`config.mk`:
```
export PLATFORM = asap7
export DESIGN_NAME = tx_channel_gen
export DESIGN_NICKNAME = d
export VERILOG_FILES = /design/src/rtl/tx_channel_gen.sv
export SDC_FILE = /design/constraint.sdc
export NUM_CORES = 1
export LEC_CHECK = 0
export BUFFER_PORTS_ARGS = -buffer_cell BUFx2_ASAP7_75t_R
export CAP_MARGIN = 20
export CELL_PAD_IN_SITES_DETAIL_PLACEMENT = 1
export CELL_PAD_IN_SITES_GLOBAL_PLACEMENT = 1
export CORE_ASPECT_RATIO = 1.1
export CORE_MARGIN = 3
export CORE_UTILIZATION = 46
export CORNER = TC
export CTS_CLUSTER_SIZE = 40
export DETAILED_ROUTE_END_ITERATION = 6
export HOLD_SLACK_MARGIN = 5.0
export PLACE_DENSITY_LB_ADDON = 0.1
export RECOVER_POWER = 25
export SLEW_MARGIN = 5
export SYNTH_ARGS = -nofsm -noshare
export SYNTH_HDL_FRONTEND = slang
export SYNTH_SLANG_ARGS = --single-unit
export TNS_END_PERCENT = 1
```
`constraint.sdc`:
```
# times in ps, capacitances in fF
create_clock -name clkA -period 899 [get_ports clkA]
set_clock_uncertainty 20 [all_clocks]
set_input_delay 44.95 -clock clkA [delete_from_list [all_inputs] [get_ports clkA]]
set_output_delay 44.95 -clock clkA [all_outputs]
set_load 1 [all_outputs]
```
`src/rtl/tx_channel_gen.sv`:
```
// tx_channel_gen: PRBS9 BPSK symbol source driving a programmable 3-tap ISI
// channel. It emits saturated fixed-point samples for the equalizer input,
// plus a delay-aligned reference bit for bit-for-bit decision checking.
module tx_channel_gen #(
  parameter int NBout   = 8,
  parameter int NBFout  = 5,
  parameter int NBh     = 7,
  parameter int NBFh    = 5,
  parameter int REF_DLY = 4
) (
  input  logic                    clkA,
  input  logic                    reset,
  input  logic                    enable,
  input  logic [3*NBh-1:0]        h,
  output logic signed [NBout-1:0] x,
  output logic                    sym,
  output logic                    valid,
  output logic                    d_ref
);

  // Accumulator: two guard bits cover three taps of full-scale magnitude,
  // including the negation of the most negative tap value.
  localparam int AW = NBh + 2;
  // Alignment shift from the tap fraction to the output fraction.
  localparam int SH = NBFout - NBFh;
  localparam int SW = AW + SH;
  // Compare width is wide enough for both the shifted sum and the output
  // range, plus a sign bit, so the clamp comparison never wraps.
  localparam int CW = ((SW > NBout) ? SW : NBout) + 1;

  localparam logic signed [CW-1:0] SAT_MAX = {{(CW-NBout+1){1'b0}}, {(NBout-1){1'b1}}};
  localparam logic signed [CW-1:0] SAT_MIN = ~SAT_MAX;

  logic [8:0]              lfsr;
  logic                    hist0;
  logic                    hist1;
  logic [1:0]              fill;
  logic [REF_DLY-1:0]      dref_sr;

  logic                    new_bit;
  logic signed [AW-1:0]    tap0;
  logic signed [AW-1:0]    tap1;
  logic signed [AW-1:0]    tap2;
  logic signed [AW-1:0]    term0;
  logic signed [AW-1:0]    term1;
  logic signed [AW-1:0]    term2;
  logic signed [AW-1:0]    acc;
  logic signed [CW-1:0]    acc_ext;
  logic signed [CW-1:0]    wide;
  logic signed [NBout-1:0] sat;

  assign new_bit = lfsr[8] ^ lfsr[4];
  assign d_ref   = dref_sr[REF_DLY-1];

  // Channel sum for the symbol about to be emitted. Taps are sign-extended
  // before negation; history entries not yet filled since reset add zero.
  always_comb begin
    tap0    = {{2{h[NBh-1]}},   h[NBh-1:0]};
    tap1    = {{2{h[2*NBh-1]}}, h[2*NBh-1:NBh]};
    tap2    = {{2{h[3*NBh-1]}}, h[3*NBh-1:2*NBh]};
    term0   = new_bit ? tap0 : -tap0;
    term1   = '0;
    term2   = '0;
    if (fill >= 2'd1) term1 = hist0 ? tap1 : -tap1;
    if (fill >= 2'd2) term2 = hist1 ? tap2 : -tap2;
    acc     = term0 + term1 + term2;
    acc_ext = {{(CW-AW){acc[AW-1]}}, acc};
    wide    = acc_ext <<< SH;
    if (wide > SAT_MAX)      sat = SAT_MAX[NBout-1:0];
    else if (wide < SAT_MIN) sat = SAT_MIN[NBout-1:0];
    else                     sat = wide[NBout-1:0];
  end

  // Generator state: advances one symbol per enabled edge, holds otherwise.
  always_ff @(posedge clkA) begin
    if (reset) begin
      lfsr  <= 9'h1FF;
      hist0 <= 1'b0;
      hist1 <= 1'b0;
      fill  <= 2'd0;
      x     <= '0;
      sym   <= 1'b0;
      valid <= 1'b0;
    end else if (enable) begin
      lfsr  <= {lfsr[7:0], new_bit};
      x     <= sat;
      sym   <= new_bit;
      hist1 <= hist0;
      hist0 <= new_bit;
      if (fill != 2'd2) fill <= fill + 2'd1;
      valid <= 1'b1;
    end else begin
      valid <= 1'b0;
    end
  end

  // Free-running reference delay line of sym, independent of enable.
  always_ff @(posedge clkA) begin
    if (reset) begin
      dref_sr <= '0;
    end else begin
      dref_sr[0] <= sym;
      for (int i = 1; i < REF_DLY; i++) dref_sr[i] <= dref_sr[i-1];
    end
  end

endmodule

```
==> run_results.csv <==
group,metric,value,unit
outcome,status,"complete, no violations",
setup_path,rr_startpoint,"hist0$_SDFFE_PP0P_",
power,p_leak,29.17,nW
power,p_total,0.0001053,W
timing,max_slew.worst_pin.slew,245.2,ps
placed_design,dp_slack,196.8,ps
routing,drt_iter0_markers,58,
setup_path,r2r_setup_slack,201,ps
finish,syn2layout_area_growth,10.88,%
placed_design,portBuffers,34,
clock_network,htreeDepth,1,
timing,fin_crit,698.0,ps
global_routing,grt_pass1_wl,1.076,mm
global_routing,grt_usage,3.849,%
floorplan,die-area,209.4,sq um
setup_path,worstSetupPathType,"register to register",
synthesis,synth_comb_area_leader,"simple AND/OR/NAND/NOR gates",
power,switchingPower,0.00003788,W
global_routing,grt_max_degree,23,
timing,setup_tns,0,ps
routing,drc,0,
power,switching_share,35.99,%
synthesis,synth-compound-area-share,17.20,%
power,irDropWorstVdd,0.0007659,V
clock_network,cts_max_path_buffers,2,
clock_network,cts_made_buffers,3,
finish,layout.nets,331,
placed_design,gp_congestion,0.5358,
synthesis,synthesis.area,32.98,sq um
setup_path,cp_max_fo,14,
finish,num_antenna_cells,0,
floorplan,die_y,14.88,um
clock_network,cts_root_buffer,"BUFx2",
global_routing,grt.overflow.total,0,
setup_path,r2r_end,"x[2]$_SDFFE_PP0P_",
power,seqPwrFrac,37.4,%
synthesis,synthAdderAreaFrac,7.560,%
min_path,min_to,"dref_sr[3]$_SDFF_PP0_",
timing,slew-limit-headroom,23.38,%
timing,rsz0062_at_grt,"no",
power,p_int,0.00006735,W
floorplan,rows,32,
finish,final_util,52.60,%
timing,finalHoldViolations,0,
setup_path,critPathLaunchType,"register",
floorplan,num_io_pins,35,
timing,setup_viol_count_final,0,
min_path,min_path_cells,3,
synthesis,ys_seq_area_share,22.99,%
setup_path,cp.required,915,ps
min_path,worstHoldStart,"reset",
synthesis,synthCells,271,
finish,drive_gt1_share,39.39,%
timing,final_max_slew_viol_count,0,
power,clock_power_share,14.0,%
routing,m2_length,239,um
clock_network,insertion_delay,52,ps
power,power_density,2879,nW/um^2
synthesis,dominantRegCellSynth,"DFFHQNx1",
routing,dr_wl_m4,82,um
synthesis,yosys_warnings,1,
setup_path,end_kind,"register",
routing,wl_m3,324,um
routing,ant_nets,0,
routing,drt_wl_total,664,um
synthesis,avgSynthCellArea,0.1217,sq um
setup_path,r2r_cells,16,
power,comb_power_share,48.5,%
finish,fillers,531,
floorplan,die_width,14.07,um
timing,worst_slack,201.0,ps
clock_network,clk_pin_slew_worst_paths,46,ps
routing,drt_pre_antenna_iters,2,
synthesis,async_reset_ff_share,0,%
synthesis,yosys.area_share.xor_xnor,14.10,%
min_path,hold_path_class,"input port to register",
run,max_cap_viol_count,0,
timing,period_share,77.64,%
timing,timing.fmax,1433,MHz
clock_network,clkSinkCount,26,
setup_path,cp.arrival,714,ps
global_routing,grt_pass1_vias,2232,
clock_network,cts_resized,0,
clock_network,cts_tree,"done",
placed_design,dpl.hpwl,558.8,um
routing,wire_per_inst,1.839,um
floorplan,coreArea,69.52,sq um
routing,vias,2282,
synthesis,syn-num-nets,304,
routing,viasPerCell,6.321,
synthesis,synth_seq_cells,26,
synthesis,yosys.area_share.simple,30.90,%
synthesis,ys_types,30,
floorplan,start_util,47.44,%
cells in the final DEF (no fill, tap or decap), types with 7 or more instances in the layout:
cell	synthesis	layout
FAx1	9	9
AO21x1	14	14
XNOR2x2	23	23
NAND2x1	34	34
BUFx2	9	38
NOR2x1	11	11
DFFHQNx1	26	26
AND2x2	23	23
OA21x2	9	9
OAI21x1	7	7
OR3x1	16	16
INVx1	29	29
cell type report:
| type | instances | area (sq um) | share of cell area [%] |
|---|---|---|---|
| Multi-Input combinational cell | 203 | 23.01 | 62.92 |
| Sequential cell | 26 | 7.582 | 20.73 |
| Timing Repair Buffer | 35 | 2.552 | 6.978 |
| Tap cell | 64 | 1.866 | 5.104 |
| Inverter | 29 | 1.268 | 3.469 |
| Clock buffer | 3 | 0.2187 | 0.5981 |
| Clock inverter | 1 | 0.07290 | 0.1994 |
power groups by stage:
stage / Combinational (W) / Sequential, W / Clock (W)
global route: 0.0000541 / 0.0000396 / 0.0000160
detailed placement: 0.0000515 / 0.0000410 / 0
finish: 0.0000511 / 0.0000394 / 0.0000148
CTS: 0.0000516 / 0.0000394 / 0.0000151
floorplan: 0.0000443 / 0.0000403 / 0
global placement: 0.0000511 / 0.0000410 / 0
how the worst max path moves through the flow:
stage                               from           endpoint  cells after the start
floorplan           lfsr[4]$_SDFFE_PP1P_  x[0]$_SDFFE_PP0P_                     17
global placement                   h[14]  x[2]$_SDFFE_PP0P_                     14
detailed placement                 h[14]  x[2]$_SDFFE_PP0P_                     14
CTS                   hist0$_SDFFE_PP0P_  x[0]$_SDFFE_PP0P_                     16
global route          hist0$_SDFFE_PP0P_  x[2]$_SDFFE_PP0P_                     16
finish                hist0$_SDFFE_PP0P_  x[2]$_SDFFE_PP0P_                     16
synthesized netlist by cell type (all sizes together) (5+ instances only):
| master | n | area, sq um |
|---|---|---|
| NAND2 | 34 | 2.974 |
| INV | 29 | 1.268 |
| DFFHQN | 26 | 7.582 |
| AND2 | 23 | 2.012 |
| XNOR2 | 23 | 3.689 |
| OR3 | 16 | 1.400 |
| AO21 | 14 | 1.225 |
| BUF | 13 | 1.123 |
| NOR2 | 11 | 0.9623 |
| FA | 9 | 1.837 |
| OA21 | 9 | 0.9185 |
| OAI21 | 7 | 0.8165 |
| OA211 | 6 | 0.6998 |
| OR4 | 6 | 0.6124 |
| XOR2 | 6 | 0.9623 |
| AND4 | 5 | 0.5103 |
| MAJ | 5 | 0.6561 |
| OR2 | 5 | 0.4374 |
| OR5 | 5 | 0.5832 |
registers in the layout (all words and copies together), names as in the netlist:
name / count
lfsr: 9
dref_sr: 4
fill: 2
hist1: 1
x: 8
hist0: 1
valid: 1
logic make-up (layout without fill, tap and decap cells):
group	count (synthesis)	count (layout)
flip-flops	26	26
AO/OA/AOI/OAI	48	48
adder cells (fa/ha/maj)	14	14
AND/OR/NAND/NOR	112	112
XOR/XNOR	29	29
buffers and inverters	42	68
metrics by stage:
stage          instance area [sq um]  hold WS, ps  instances
6_report                       36.57        19.01        361
5_1_grt                        36.57        15.69        361
4_1_cts                        36.57        16.29        361
3_5_place_dp                   36.20        29.35        356
3_3_place_gp                   36.20        28.93        356
2_1_floorplan                  32.98        28.86        271
what timing repair did:
action,CTS,global route
endpoints found under the hold margin,5,0
hold buffers,1,0
setup buffers,0,0
worst max-delay path, cell delays in order (launching register included):
cell and delay (ps):
DFFHQNx1 96, NAND2x1 32, XNOR2x2 40, NAND2x1 16, FAx1 62, AND2x2 32, FAx1 23, INVx1 22
FAx1 29, MAJx2 39, MAJx2 31, OAI21x1 51, NAND2x1 25, OA211x2 46, OA33x2 44, OR4x1 53
OAI21x1 18
routing by layer:
metal	part of all wire [%]	vias to the layer above	global-route usage [%]
M1	-	949	-
M2	36	1239	7.651
M3	49	77	7.713
M4	12	17	2.509
M5	2.7	0	0.8247
M6	0	0	0
M7	0	-	0
Power figures use the tool's default switching activity.
